`config.mk`:
```
export PLATFORM = asap7
export DESIGN_NAME = mem_port_arbiter_flat
export DESIGN_NICKNAME = d
export VERILOG_FILES = /design/src/rtl/mem_port_arbiter_if.sv /design/src/rtl/mem_port_arbiter.sv /design/src/flat_wrapper.sv
export SDC_FILE = /design/constraint.sdc
export NUM_CORES = 1
export LEC_CHECK = 0
export BUFFER_PORTS_ARGS = -buffer_cell BUFx3_ASAP7_75t_R
export CORE_AREA = 2.5 2.5 19.7 19.9
export CORNER = TC
export CTS_BUF_LIST = BUFx8_ASAP7_75t_R
export DETAILED_ROUTE_END_ITERATION = 8
export DIE_AREA = 0 0 22.2 22.4
export SLEW_MARGIN = 0
export SYNTH_ARGS = -nofsm -noshare
export SYNTH_HDL_FRONTEND = slang
export SYNTH_SLANG_ARGS = --single-unit
```
`constraint.sdc`:
```
# times in ps, capacitances in fF
create_clock -name CLK -period 300 [get_ports CLK]
set_clock_uncertainty 20 [all_clocks]
set_input_delay 0 -clock CLK [delete_from_list [all_inputs] [get_ports CLK]]
set_output_delay 0 -clock CLK [all_outputs]
set_load 0.5 [all_outputs]
```
`src/rtl/mem_port_arbiter_if.sv`:
```
// mem_port_arbiter_if
// Bundles every signal the arbiter exchanges with the core (instruction and
// data ports) and with the single-ported RAM.
//   slave  : arbiter view. It receives requests and RAM responses, and drives
//            hits, load data, RAM strobes and busy.
//   master : environment view (core + RAM). It is the mirror image of slave.
// Port summary:
//   iREN/iaddr             instruction fetch request (level) and address
//   ihit/iload             fetch completion pulse and registered word
//   dREN/dWEN/daddr/dstore data request (level), address and write data
//   dhit/dload             data completion pulse and registered read data
//   ramREN/ramWEN/ramaddr/ramstore  RAM command side
//   ramload/ram_ready      RAM response side
//   busy                   arbiter is not idle
interface mem_port_arbiter_if #(
  parameter int ADDR_W = 32,
  parameter int DATA_W = 32
);
  logic              iREN;
  logic [ADDR_W-1:0] iaddr;
  logic              ihit;
  logic [DATA_W-1:0] iload;
  logic              dREN;
  logic              dWEN;
  logic [ADDR_W-1:0] daddr;
  logic [DATA_W-1:0] dstore;
  logic              dhit;
  logic [DATA_W-1:0] dload;
  logic              ramREN;
  logic              ramWEN;
  logic [ADDR_W-1:0] ramaddr;
  logic [DATA_W-1:0] ramstore;
  logic [DATA_W-1:0] ramload;
  logic              ram_ready;
  logic              busy;

  modport slave (
    input  iREN, iaddr, dREN, dWEN, daddr, dstore, ramload, ram_ready,
    output ihit, iload, dhit, dload, ramREN, ramWEN, ramaddr, ramstore, busy
  );

  modport master (
    output iREN, iaddr, dREN, dWEN, daddr, dstore, ramload, ram_ready,
    input  ihit, iload, dhit, dload, ramREN, ramWEN, ramaddr, ramstore, busy
  );
endinterface

```
`src/rtl/mem_port_arbiter.sv`:
```
// mem_port_arbiter
// Shares one single-ported RAM between the instruction-fetch port and the
// data port of a pipelined core. One request is latched at a time, the RAM is
// driven from the latched copy until ram_ready, and a one-cycle ihit/dhit is
// returned with registered load data. Data requests win, but after
// MAX_DSTREAK consecutive data grants made while a fetch waits, the fetch is
// forced through.
// Ports:
//   CLK   rising-edge clock
//   nRST  asynchronous active-low reset
//   bus   mem_port_arbiter_if.slave (core request/response and RAM signals)
module mem_port_arbiter #(
  parameter int ADDR_W      = 32,
  parameter int DATA_W      = 32,
  parameter int MAX_DSTREAK = 4
) (
  input  logic                 CLK,
  input  logic                 nRST,
  mem_port_arbiter_if.slave    bus
);

  localparam int SW = (MAX_DSTREAK < 1) ? 1 : $clog2(MAX_DSTREAK + 1);
  localparam logic [SW-1:0] STREAK_MAX = SW'(MAX_DSTREAK);

  typedef enum logic [2:0] {
    IDLE  = 3'd0,
    IACC  = 3'd1,
    DACC  = 3'd2,
    IRESP = 3'd3,
    DRESP = 3'd4
  } state_t;

  state_t            state_q,  state_d;
  logic [ADDR_W-1:0] addr_q,   addr_d;
  logic [DATA_W-1:0] store_q,  store_d;
  logic              wr_q,     wr_d;
  logic [SW-1:0]     streak_q, streak_d;
  logic [DATA_W-1:0] iload_q,  iload_d;
  logic [DATA_W-1:0] dload_q,  dload_d;
  logic              dreq;

  always_ff @(posedge CLK or negedge nRST) begin
    if (!nRST) begin
      state_q  <= IDLE;
      addr_q   <= '0;
      store_q  <= '0;
      wr_q     <= 1'b0;
      streak_q <= '0;
      iload_q  <= '0;
      dload_q  <= '0;
    end else begin
      state_q  <= state_d;
      addr_q   <= addr_d;
      store_q  <= store_d;
      wr_q     <= wr_d;
      streak_q <= streak_d;
      iload_q  <= iload_d;
      dload_q  <= dload_d;
    end
  end

  always_comb begin
    state_d  = state_q;
    addr_d   = addr_q;
    store_d  = store_q;
    wr_d     = wr_q;
    streak_d = streak_q;
    iload_d  = iload_q;
    dload_d  = dload_q;
    dreq     = bus.dREN | bus.dWEN;

    case (state_q)
      IDLE: begin
        // The streak only measures starvation of a fetch that is actually waiting.
        if (!bus.iREN) streak_d = '0;
        if (dreq && !(bus.iREN && streak_q == STREAK_MAX)) begin
          state_d = DACC;
          addr_d  = bus.daddr;
          store_d = bus.dstore;
          wr_d    = bus.dWEN;
          if (bus.iREN && streak_q != STREAK_MAX) streak_d = streak_q + 1'b1;
        end else if (bus.iREN) begin
          state_d  = IACC;
          addr_d   = bus.iaddr;
          wr_d     = 1'b0;
          streak_d = '0;
        end
      end
      IACC: begin
        if (bus.ram_ready) begin
          iload_d = bus.ramload;
          state_d = IRESP;
        end
      end
      DACC: begin
        if (bus.ram_ready) begin
          if (!wr_q) dload_d = bus.ramload;
          state_d = DRESP;
        end
      end
      IRESP, DRESP: begin
        // Requests are not looked at here, so a requester still holding its
        // request while it sees the hit is not granted a second time.
        state_d = IDLE;
      end
      default: state_d = IDLE;
    endcase
  end

  // RAM command outputs are driven only during an access, from the latched request.
  assign bus.ramREN   = (state_q == IACC) || (state_q == DACC && !wr_q);
  assign bus.ramWEN   = (state_q == DACC) && wr_q;
  assign bus.ramaddr  = (state_q == IACC || state_q == DACC) ? addr_q : '0;
  assign bus.ramstore = (state_q == DACC && wr_q) ? store_q : '0;
  assign bus.ihit     = (state_q == IRESP);
  assign bus.dhit     = (state_q == DRESP);
  assign bus.iload    = iload_q;
  assign bus.dload    = dload_q;
  assign bus.busy     = (state_q != IDLE);

endmodule

```
`src/flat_wrapper.sv`:
```
// flat-port wrapper written by rule: the top's interface ports become plain ports
module mem_port_arbiter_flat 
#(
  parameter int ADDR_W      = 32,
  parameter int DATA_W      = 32,
  parameter int MAX_DSTREAK = 4
)
  (CLK, nRST, bus_iREN, bus_iaddr, bus_dREN, bus_dWEN, bus_daddr, bus_dstore, bus_ramload, bus_ram_ready, bus_ihit, bus_iload, bus_dhit, bus_dload, bus_ramREN, bus_ramWEN, bus_ramaddr, bus_ramstore, bus_busy);
  mem_port_arbiter_if #(.ADDR_W(ADDR_W), .DATA_W(DATA_W)) bus_i ();
  input  logic CLK;
  input  logic nRST;
  input wire logic [$bits(bus_i.iREN)-1:0] bus_iREN;
  input wire logic [$bits(bus_i.iaddr)-1:0] bus_iaddr;
  input wire logic [$bits(bus_i.dREN)-1:0] bus_dREN;
  input wire logic [$bits(bus_i.dWEN)-1:0] bus_dWEN;
  input wire logic [$bits(bus_i.daddr)-1:0] bus_daddr;
  input wire logic [$bits(bus_i.dstore)-1:0] bus_dstore;
  input wire logic [$bits(bus_i.ramload)-1:0] bus_ramload;
  input wire logic [$bits(bus_i.ram_ready)-1:0] bus_ram_ready;
  output wire logic [$bits(bus_i.ihit)-1:0] bus_ihit;
  output wire logic [$bits(bus_i.iload)-1:0] bus_iload;
  output wire logic [$bits(bus_i.dhit)-1:0] bus_dhit;
  output wire logic [$bits(bus_i.dload)-1:0] bus_dload;
  output wire logic [$bits(bus_i.ramREN)-1:0] bus_ramREN;
  output wire logic [$bits(bus_i.ramWEN)-1:0] bus_ramWEN;
  output wire logic [$bits(bus_i.ramaddr)-1:0] bus_ramaddr;
  output wire logic [$bits(bus_i.ramstore)-1:0] bus_ramstore;
  output wire logic [$bits(bus_i.busy)-1:0] bus_busy;
  assign bus_i.iREN = bus_iREN;
  assign bus_i.iaddr = bus_iaddr;
  assign bus_i.dREN = bus_dREN;
  assign bus_i.dWEN = bus_dWEN;
  assign bus_i.daddr = bus_daddr;
  assign bus_i.dstore = bus_dstore;
  assign bus_i.ramload = bus_ramload;
  assign bus_i.ram_ready = bus_ram_ready;
  assign bus_ihit = bus_i.ihit;
  assign bus_iload = bus_i.iload;
  assign bus_dhit = bus_i.dhit;
  assign bus_dload = bus_i.dload;
  assign bus_ramREN = bus_i.ramREN;
  assign bus_ramWEN = bus_i.ramWEN;
  assign bus_ramaddr = bus_i.ramaddr;
  assign bus_ramstore = bus_i.ramstore;
  assign bus_busy = bus_i.busy;
  mem_port_arbiter #(.ADDR_W(ADDR_W), .DATA_W(DATA_W), .MAX_DSTREAK(MAX_DSTREAK)) u_core (.CLK(CLK), .nRST(nRST), .bus(bus_i));
endmodule
```
Word level (Yosys, flattened, before mapping)
Index checks and enable logic that the tools add are counted.

Bits in registers: 135. Bits of input ports: 134.

Reduce and logical (&&, ||, !) cells: 17. Equality and inequality tests: 9. Add/subtract/negate cells: 1. Muxes and demuxes: 15. Bitwise operators: 2.

Operators by type and width (number): $mux 32 (4); $mux 3 (8); $pmux 3 s3 (1); $eq 3x2->1 const B (2); $eq 3x3->1 const B (2); $reduce_and 2->1 (3); $reduce_and 3->1 (2); $logic_and 1x1->1 (5); $ne 2x2->1 const B (2); $add 3x1->3 const B (1); $eq 3x1->1 const B (1); $logic_not 3->1 (1); $ne 3x2->1 const B (1); $ne 3x3->1 const B (1); $reduce_bool 3->1 (1); $logic_not 1->1 (2); $logic_or 1x1->1 (2); $mux 1 (2); $reduce_bool 2->1 (1); $not 1->1 (1); $or 1x1->1 (1).

Depth between registers and ports, before layout
Gate-level depths: netlist (run 1).

Word-level depth: 6. Gate-level depth with buffers: 7.

Worst setup path before layout (run 1)
No wires, ideal clock.

Path type: reg-to-reg. From: register u_core.streak_q[0]. To: register u_core.addr_q[10]. Stages on the path, launching flop included: 7. Setup slack: 36.3 ps. Data arrival time: 215.4 ps. Required time: 251.7 ps. Cells stage by stage: DFFASRHQNx1 INVx1 OA31x2 BUFx6f BUFx4f AOI21x1 AOI22x1.

Cells in the longest elaborated chain, start to end: 6. Elaborated cells on any way between the ends: 7. Those cells by class: 1 x eq/ne; 1 x mux; 5 x reduce/logical.

Ends and longest elaborated chain: start: declaration (RTL line mem_port_arbiter.sv:37) `logic [SW-1:0] streak_q, streak_d;`; start signal: assignment (RTL line mem_port_arbiter.sv:56) `streak_q <= streak_d;`; $eq 3x3->1 (*) (RTL line mem_port_arbiter.sv:76) `if (dreq && !(bus.iREN && streak_q == STREAK_MAX)) begin`; $logic_and 1x1->1 (*) (RTL line mem_port_arbiter.sv:76); $logic_not 1->1 (*) (RTL line mem_port_arbiter.sv:76); $logic_and 1x1->1 (*) (RTL line mem_port_arbiter.sv:76); $reduce_bool 2->1 (no source line); $reduce_and 2->1 (no source line); end signal: assignment (RTL line mem_port_arbiter.sv:53) `addr_q <= addr_d;`; end: declaration (RTL line mem_port_arbiter.sv:34) `logic [ADDR_W-1:0] addr_q, addr_d;`.

Every way passes the cells marked *; elsewhere a longest branch is shown, timed or not. A chain may end at the register's enable or synchronous reset.

Final worst setup path (run 1)
From: register u_core.state_q[0]. To: output port bus_ramaddr[2].

Cells in the longest elaborated chain, start to end: 3. Elaborated cells on any way between the ends: 4. Those cells by class: 2 x eq/ne; 1 x mux; 1 x reduce/logical.

Ends and longest elaborated chain: start: declaration (RTL line mem_port_arbiter.sv:33) `state_t state_q, state_d;`; start signal: assignment (RTL line mem_port_arbiter.sv:52) `state_q <= state_d;`; $eq 3x1->1 / $eq 3x2->1 (equally long branches) (RTL line mem_port_arbiter.sv:113) `assign bus.ramaddr = (state_q == IACC || state_q == DACC) ? addr_q : '0;`; $logic_or 1x1->1 (*) (RTL line mem_port_arbiter.sv:113); $mux 32 (*) (RTL line mem_port_arbiter.sv:113); end: declaration (RTL line flat_wrapper.sv:26) `output wire logic [$bits(bus_i.ramaddr)-1:0] bus_ramaddr;`.

Marks and branches as above.

==> results of run 1 <==
[logic make-up (layout without fill, tap and decap cells)]
kind of cell,count (synthesis),in the layout,share of synthesized area
and+or+nand+nor,215,215,0.189
AOI/OAI and AO/OA,176,176,0.191
buffers and inverters,154,980,0.116
DFF,135,135,0.501
xor gates and xnor gates,2,2,0.00314
other,1,135,0.000429
[cell usage in the layout (no fill, tap or decap), types with 4 or more instances in the layout]
cell type,instances
NOR2x1,101
INVx1,101
NOR2x2,29
OA21x2,4
BUFx2,534
AO21x1,40
AND3x1,36
INVx4,4
INVx3,5
NAND2x1,36
BUFx6f,19
BUFx3,283
TIEHIx1,135
BUFx8,21
AND2x2,4
AOI22x1,32
DFFASRHQNx1,135
AO21x2,60
AOI21x1,32
[worst max-delay path, delay by kind of cell (launching register included)]
kind                   cells  cell delay (ps)
AND/OR/NAND/NOR            2               38
flip-flops                 1               65
buffers and inverters      3               75
XOR/XNOR                   1               31
[synth_stat cells (all sizes together) (3+ instances only)]
master and n:
AND2 4, AND3 37, AO21 100, AO32 3
AOI21 32, AOI22 32, BUF 49, DFFASRHQN 135
INV 105, NAND2 38, NOR2 130, OA21 4
[layer usage]
metal,track usage,part of all wire,vias up,wire (um)
M1,-,-,3928,-
M2,0.146,0.32,5410,1160
M3,0.140,0.47,776,1680
M4,0.0499,0.15,154,522
M5,0.0353,0.061,0,220
M6,0,0,0,0
M7,0,0,-,0
[through the flow]
| stage | setup TNS (ps) | instances | total power, mW |
|---|---|---|---|
| floorplan | 0 | 817 | 2.21 |
| global placement | 0 | 1182 | 2.72 |
| detailed placement | 0 | 1182 | 2.72 |
| CTS | -47.1 | 1472 | 3.36 |
| global route | -745 | 1769 | 3.71 |
| finish | -31.1 | 1769 | 3.56 |
[where the power goes]
| part | internal (mW) | switching, mW |
|---|---|---|
| Clock | 0.241 | 0.217 |
| Combinational | 1.09 | 0.845 |
| Sequential | 0.928 | 0.237 |
[worst paths after layout]
kind                            depth (start not counted)  slack [ps]               start              endpoint
min in group asynchronous                               6          13                nRST    u_core.streak_q[1]
worst min register to register                          1          38   u_core.addr_q[12]     u_core.addr_q[12]
worst min-delay path                                    5         0.7            bus_dWEN    u_core.streak_q[2]
worst max register to register                          7          -2  u_core.streak_q[1]    u_core.store_q[29]
max in group asynchronous                               5         169                nRST  u_core.bus.dload[25]
worst max-delay path                                    6          -2   u_core.state_q[0]        bus_ramaddr[2]
[state kept, by name, summed over array words and instances (netlist names)]
register          flops
u_core.state_q        3
u_core.wr_q           1
u_core.bus.iload     32
u_core.store_q       32
u_core.streak_q       3
u_core.bus.dload     32
u_core.addr_q        32
[area by class of cell]
class | count | share of cell area
clock buffers | 20 | 0.0196
flip-flops and latches | 135 | 0.286
multi-input cells | 393 | 0.229
inverters | 105 | 0.0264
clock inverters | 11 | 0.00506
well taps | 126 | 0.0205
tie cells | 135 | 0.0330
repair buffers | 844 | 0.381
[what timing repair did]
item                       CTS  global route
setup endpoints to repair   65            71
cloned                       6             2
hold endpoints to repair   187            67
pin swaps                    1             1
resized for setup           25            42
setup buffers                6             8
hold buffers               247           287
==> results.md, run 1 <==
- Tightest Pin Transition: 256 ps
- Core Util, Final: 0.614
- Vias in the first global route: 8343
- Register area share after synthesis: 0.501
- Wire per inst: 2.03 um
- Mapped Area: 102 um2
- Die X: 22.2 um
- Num CTS Buffers: 17
- I/O pin count: 267
- Startpoint Class: register
- Status: complete, but fails checks
- Cell taking the most area after synthesis: DFFASRHQNx1
- Pins over their slew limit: 0
- Critical path peak fanout: 8
- CP endpoint kind: output port
- Largest net degree at the start of global routing: 53
- Starting Density: 0.351
- Leading post-synthesis cells by cell area: DFFASRHQNx1 (50%), NOR2x1 (11%), AO21x2 (6.0%), AOI22x1 (4.6%), INVx1 (4.4%)
- Final Cycle Share: 1.01
- Seq cells post-synth: 135
- Root Buffer: BUFx8
- Fraction of layout cells with a size suffix above 1: 0.601
- Slew HR: 0.201
- DRC Markers: 0
- Via-per-instance ratio: 5.80
- H-tree levels: 4
- Starting DRT DRC Count: 220
- Final ANT Viol Nets: 0
- Maxcap violations: 0
- Yosys warnings: 1
- Dpl ws: 29.3 ps
- CP Cell Sequence: BUFx6f > XOR2x2 > NAND2x2 > BUFx12f > NOR2x1 > BUFx3
- GRT Total Usage: 0.0750
- Drt first pass iters: 4
- Register Area: 51.2 um2
- Fillers: 1340
- Synth cell types: 31
- FP Rows: 63
- Final nets: 1765
- RSZ-0062 raised after global routing: yes
- Design Area, Final: 179 um2
- Failing checks: negative setup slack
- Leakage power: 145 nW
- Clock-pin transition on the worst setup and hold timing paths: 18 ps
- P&R area growth vs syn: 75.2%
- F_max: 3310 MHz
- Final Hold Fails: 0
- First-pass GRT wire length: 4680 um
- CTS tree: done
- CP max-delay cell: DFFASRHQNx1
- Post-synth ARST share: 1.00
- Number of diodes: 0
- Clk sinks: 135
- Port buffer count: 266
- Gpl congestion: 0.539
- Synth top area share: 0.501
- Area occupied by multi-input gates: 40.9 um2
- Mapped Avg Cell Area: 0.149 um2
- WL final: 3580 um
- Die area: 497 um2
- IR Drop Worst-Case VDD: 7.08 mV
- Mapped Cells: 683
- Clk Latency, worst-skew pair: 64 ps
- Slowest stage delay, CP: 65 ps
- Setup WS post-layout: -2.37 ps
- Hold Crit Class: in2reg
- PD cells: 19900 nW/um2
- WS Path Type: reg2out
- Die Ht: 22.4 um
- Remaining Overflow, GRT: 0
- Final setup vio count: 28
- Hold_ws: 0.709 ps
- Core area: 291 um2
- Arr. time, crit path: 282 ps
- DP Area: 131 um2
- Min cycle time layout: 302 ps
- Max Buffers Root-to-Sink: 2
- Via count: 10300
- DP HPWL: 2190 um
- CP Data Required Time: 280 ps
- Top FF cell, synth: DFFASRHQNx1
Note: power is estimated with default switching activity, not from simulation.
==> run 2: changes to the inputs <==
--- a/config.mk
+++ b/config.mk
@@ -5,12 +5,13 @@
 export SDC_FILE = /design/constraint.sdc
 export NUM_CORES = 1
 export LEC_CHECK = 0
+export ABC_AREA = 1
 export BUFFER_PORTS_ARGS = -buffer_cell BUFx3_ASAP7_75t_R
-export CORE_AREA = 2.5 2.5 19.7 19.9
+export CORE_AREA = 2.5 2.5 20.2 20.4
 export CORNER = TC
 export CTS_BUF_LIST = BUFx8_ASAP7_75t_R
 export DETAILED_ROUTE_END_ITERATION = 8
-export DIE_AREA = 0 0 22.2 22.4
+export DIE_AREA = 0 0 22.7 22.9
 export SLEW_MARGIN = 0
 export SYNTH_ARGS = -nofsm -noshare
 export SYNTH_HDL_FRONTEND = slang
==> run 2 against run 1 <==
The flow finishes with violations (negative hold slack, negative setup slack). Utilization is 0.20 points lower. Worst hold slack lost 16 ps. Global-route usage increased by 0.23 points. Cell area rose by 6.1%. Sequential cell count did not move. Cell count is 7.0% higher. Non-clock buffer count is 51 higher. Critical path type unchanged. Critical endpoint is now bus_ramaddr[11].
==> results.md, run 2 <==
- Critical path peak fanout: 7 (was 8)
- Drt first pass iters: 4 (unchanged)
- Die Ht: 22.9 um (was 22.4 um)
- DRC Markers: 0 (unchanged)
- Register area share after synthesis: 0.476 (was 0.501)
- FP Rows: 65 (was 63)
- Final Cycle Share: 1.05 (was 1.01)
- Clk Latency, worst-skew pair: 65 ps (was 64 ps)
- Status: complete, but fails checks (unchanged)
- Core Util, Final: 0.612 (was 0.614)
- Final nets: 1884 (was 1765)
- Worst Reg-to-Reg Cells: 8 (was 7)
- CP Launch Point: u_core.state_q[1] (was u_core.state_q[0])
- Failing checks: negative hold slack, negative setup slack (was negative setup slack)
- Via count: 11100 (was 10300)
- Design Area, Final: 190 um2 (was 179 um2)
- First-pass GRT wire length: 5070 um (was 4680 um)
- Synth top area share: 0.476 (was 0.501)
- H-tree levels: 4 (unchanged)
- Clk sinks: 135 (unchanged)
- Startpoint Class: register (unchanged)
- Seq cells post-synth: 135 (unchanged)
- Most common cell after layout, fill and taps aside: BUFx2 (unchanged)
- Num CTS Buffers: 17 (unchanged)
- Fraction of layout cells with a size suffix above 1: 0.554 (was 0.601)
- P&R area growth vs syn: 76.5% (was 75.2%)
- Post-synth ARST share: 1.00 (unchanged)
- Hold Crit Class: in2reg (unchanged)
- Reg2Reg Capture Point: u_core.bus.dload[6] (was u_core.store_q[29])
- Pins over their slew limit: 0 (unchanged)
- Setup TNS: -437 ps (was -31.1 ps)
- Port buffer count: 266 (unchanged)
- F_max: 3190 MHz (was 3310 MHz)
- RSZ-0062 raised after global routing: yes (unchanged)
- Mapped Avg Cell Area: 0.142 um2 (was 0.149 um2)
- GRT Total Usage: 0.0773 (was 0.0750)
- Final setup vio count: 54 (was 28)
- Critical Path End: bus_ramaddr[11] (was bus_ramaddr[2])
- Leading post-synthesis cells by cell area: DFFASRHQNx1 (48%), OAI21x1 (18%), NOR2x1 (5.9%), AND3x1 (5.6%), INVx1 (5.5%) (was DFFASRHQNx1 (50%), NOR2x1 (11%), AO21x2 (6.0%), AOI22x1 (4.6%), INVx1 (4.4%))
- Via-per-instance ratio: 5.89 (was 5.80)
- R2R Path Start: u_core.state_q[0] (was u_core.streak_q[1])
- IR Drop Worst-Case VDD: 5.97 mV (was 7.08 mV)
- Min cycle time layout: 314 ps (was 302 ps)
- Final Hold Fails: 21 (was 0)
- Starting DRT DRC Count: 179 (was 220)
- Final ANT Viol Nets: 0 (unchanged)
- Max Buffers Root-to-Sink: 2 (unchanged)
- Area occupied by multi-input gates: 46.1 um2 (was 40.9 um2)
- Tightest Pin Transition: 209 ps (was 256 ps)
- Die area: 520 um2 (was 497 um2)
- Mapped Area: 107 um2 (was 102 um2)
- Most frequent cells in the layout: BUFx2 (580), BUFx3 (287), OAI21x1 (166) (was BUFx2 (534), BUFx3 (283), DFFASRHQNx1 (135), TIEHIx1 (135))
- Cell taking the most area after synthesis: DFFASRHQNx1 (unchanged)
- Wire per inst: 2.02 um (was 2.03 um)
- DP HPWL: 2390 um (was 2190 um)
- Register Area: 51.2 um2 (unchanged)
- Arr. time, crit path: 294 ps (was 282 ps)
- Most common cell in the synthesized netlist: OAI21x1 (was DFFASRHQNx1)
- Leakage power: 151 nW (was 145 nW)
- CP Data Required Time: 280 ps (about the same)
- Yosys warnings: 1 (unchanged)
- Synth cell types: 25 (was 31)
- Dpl ws: 5.74 ps (was 29.3 ps)
- Synth top cells by count: OAI21x1 (166), INVx1 (136), DFFASRHQNx1 (135) (was DFFASRHQNx1 (135), NOR2x1 (130), INVx1 (102))
- Slew HR: 0.347 (was 0.201)
- Largest net degree at the start of global routing: 44 (was 53)
- Starting Density: 0.347 (was 0.351)
- CP endpoint kind: output port (unchanged)
- Clock-pin transition on the worst setup and hold timing paths: 18 ps (about the same)
- Root Buffer: BUFx8 (unchanged)
- Maxcap violations: 0 (unchanged)
- WS Path Type: reg2out (unchanged)
- Mapped Cells: 757 (was 683)
- Hold_ws: -15.3 ps (was 0.709 ps)
- CTS tree: done (unchanged)
- Die X: 22.7 um (was 22.2 um)
- PD cells: 18500 nW/um2 (was 19900 nW/um2)
- Vias in the first global route: 9106 (was 8343)
- Fillers: 1429 (was 1340)
- Setup WS post-layout: -13.7 ps (was -2.37 ps)
- DP Area: 140 um2 (was 131 um2)
- Remaining Overflow, GRT: 0 (unchanged)
- Gpl congestion: 0.536 (was 0.539)
- Number of diodes: 0 (unchanged)
- WL final: 3830 um (was 3580 um)
- I/O pin count: 267 (unchanged)
- R2R setup slack: -11 ps (was -2 ps)
- Top FF cell, synth: DFFASRHQNx1 (unchanged)
- Core area: 310 um2 (was 291 um2)
## run 2: cell types whose count changed in the layout (fill, tap and decap cells not counted), sizes merged, moves of 35 or more
cell / delta
BUF: +49
OAI21: +164
AO21: -66
NAND3: +35
NOR2: -56
INV: +35
## run 2: cell families after synthesis
family | synth area share
compound gates | 0.217
buf+inv | 0.0983
flops | 0.476
other cells | 0.000407
simple gates | 0.208
## run 2: metal layers
| metal | GRT usage | vias up | routed length [um] |
|---|---|---|---|
| M7 | 0 | - | 0 |
| M5 | 0.0340 | 0 | 201 |
| M3 | 0.147 | 801 | 1880 |
| M2 | 0.152 | 5932 | 1210 |
| M6 | 0 | 0 | 0 |
| M1 | - | 4256 | - |
| M4 | 0.0483 | 157 | 530 |
## run 2: worst min path at each step
stage	start	endpoint	slack, ps	cells after the start
after floorplan	nRST	u_core.addr_q[0]	-41	0
after global placement	bus_dstore[22]	u_core.store_q[22]	0.4	3
after detailed placement	bus_dstore[22]	u_core.store_q[22]	0.8	3
after CTS	bus_iaddr[0]	u_core.addr_q[0]	-68	3
after global routing	bus_daddr[11]	u_core.addr_q[11]	-18	6
final	bus_daddr[11]	u_core.addr_q[11]	-15	6
## run 2: repair_timing
item                                    4_1_cts  5_1_grt
endpoints found under the setup margin       65      111
gates cloned                                  0        3
hold endpoints to repair                    203      120
pin swaps                                     2       11
hold buffers                                264      316
setup buffers                                 7        4
gates resized for setup                      12       16
## run 2: area by class of cell
type	count	area share
Clock buffer	18	0.0166
Clock inverter	14	0.00868
Inverter	139	0.0324
Multi-Input combinational cell	427	0.243
Sequential cell	135	0.270
Tap cell	130	0.0200
Tie cell	135	0.0311
Timing Repair Buffer	895	0.378
## run 2: worst max-delay path: stages (launching register included)
cell         delay, ps
DFFASRHQNx1         74
BUFx3               31
NOR3x2              20
NOR2x2              31
BUFx3               37
NOR2x1              13
BUFx3               19
## run 2: per-stage QoR
stage                     power (mW)  std cells
after floorplan                 2.16        891
after global placement          2.74       1267
after detailed placement        2.75       1267
after CTS                       3.37       1570
after global routing            3.66       1893
final                           3.51       1893
## run 2: power breakdown
group          switching, mW  internal, mW  total, mW
combinational           1.01         0.991       2.00
sequential             0.147         0.902       1.05
clock                  0.236         0.225      0.461
total                   1.39          2.12       3.51
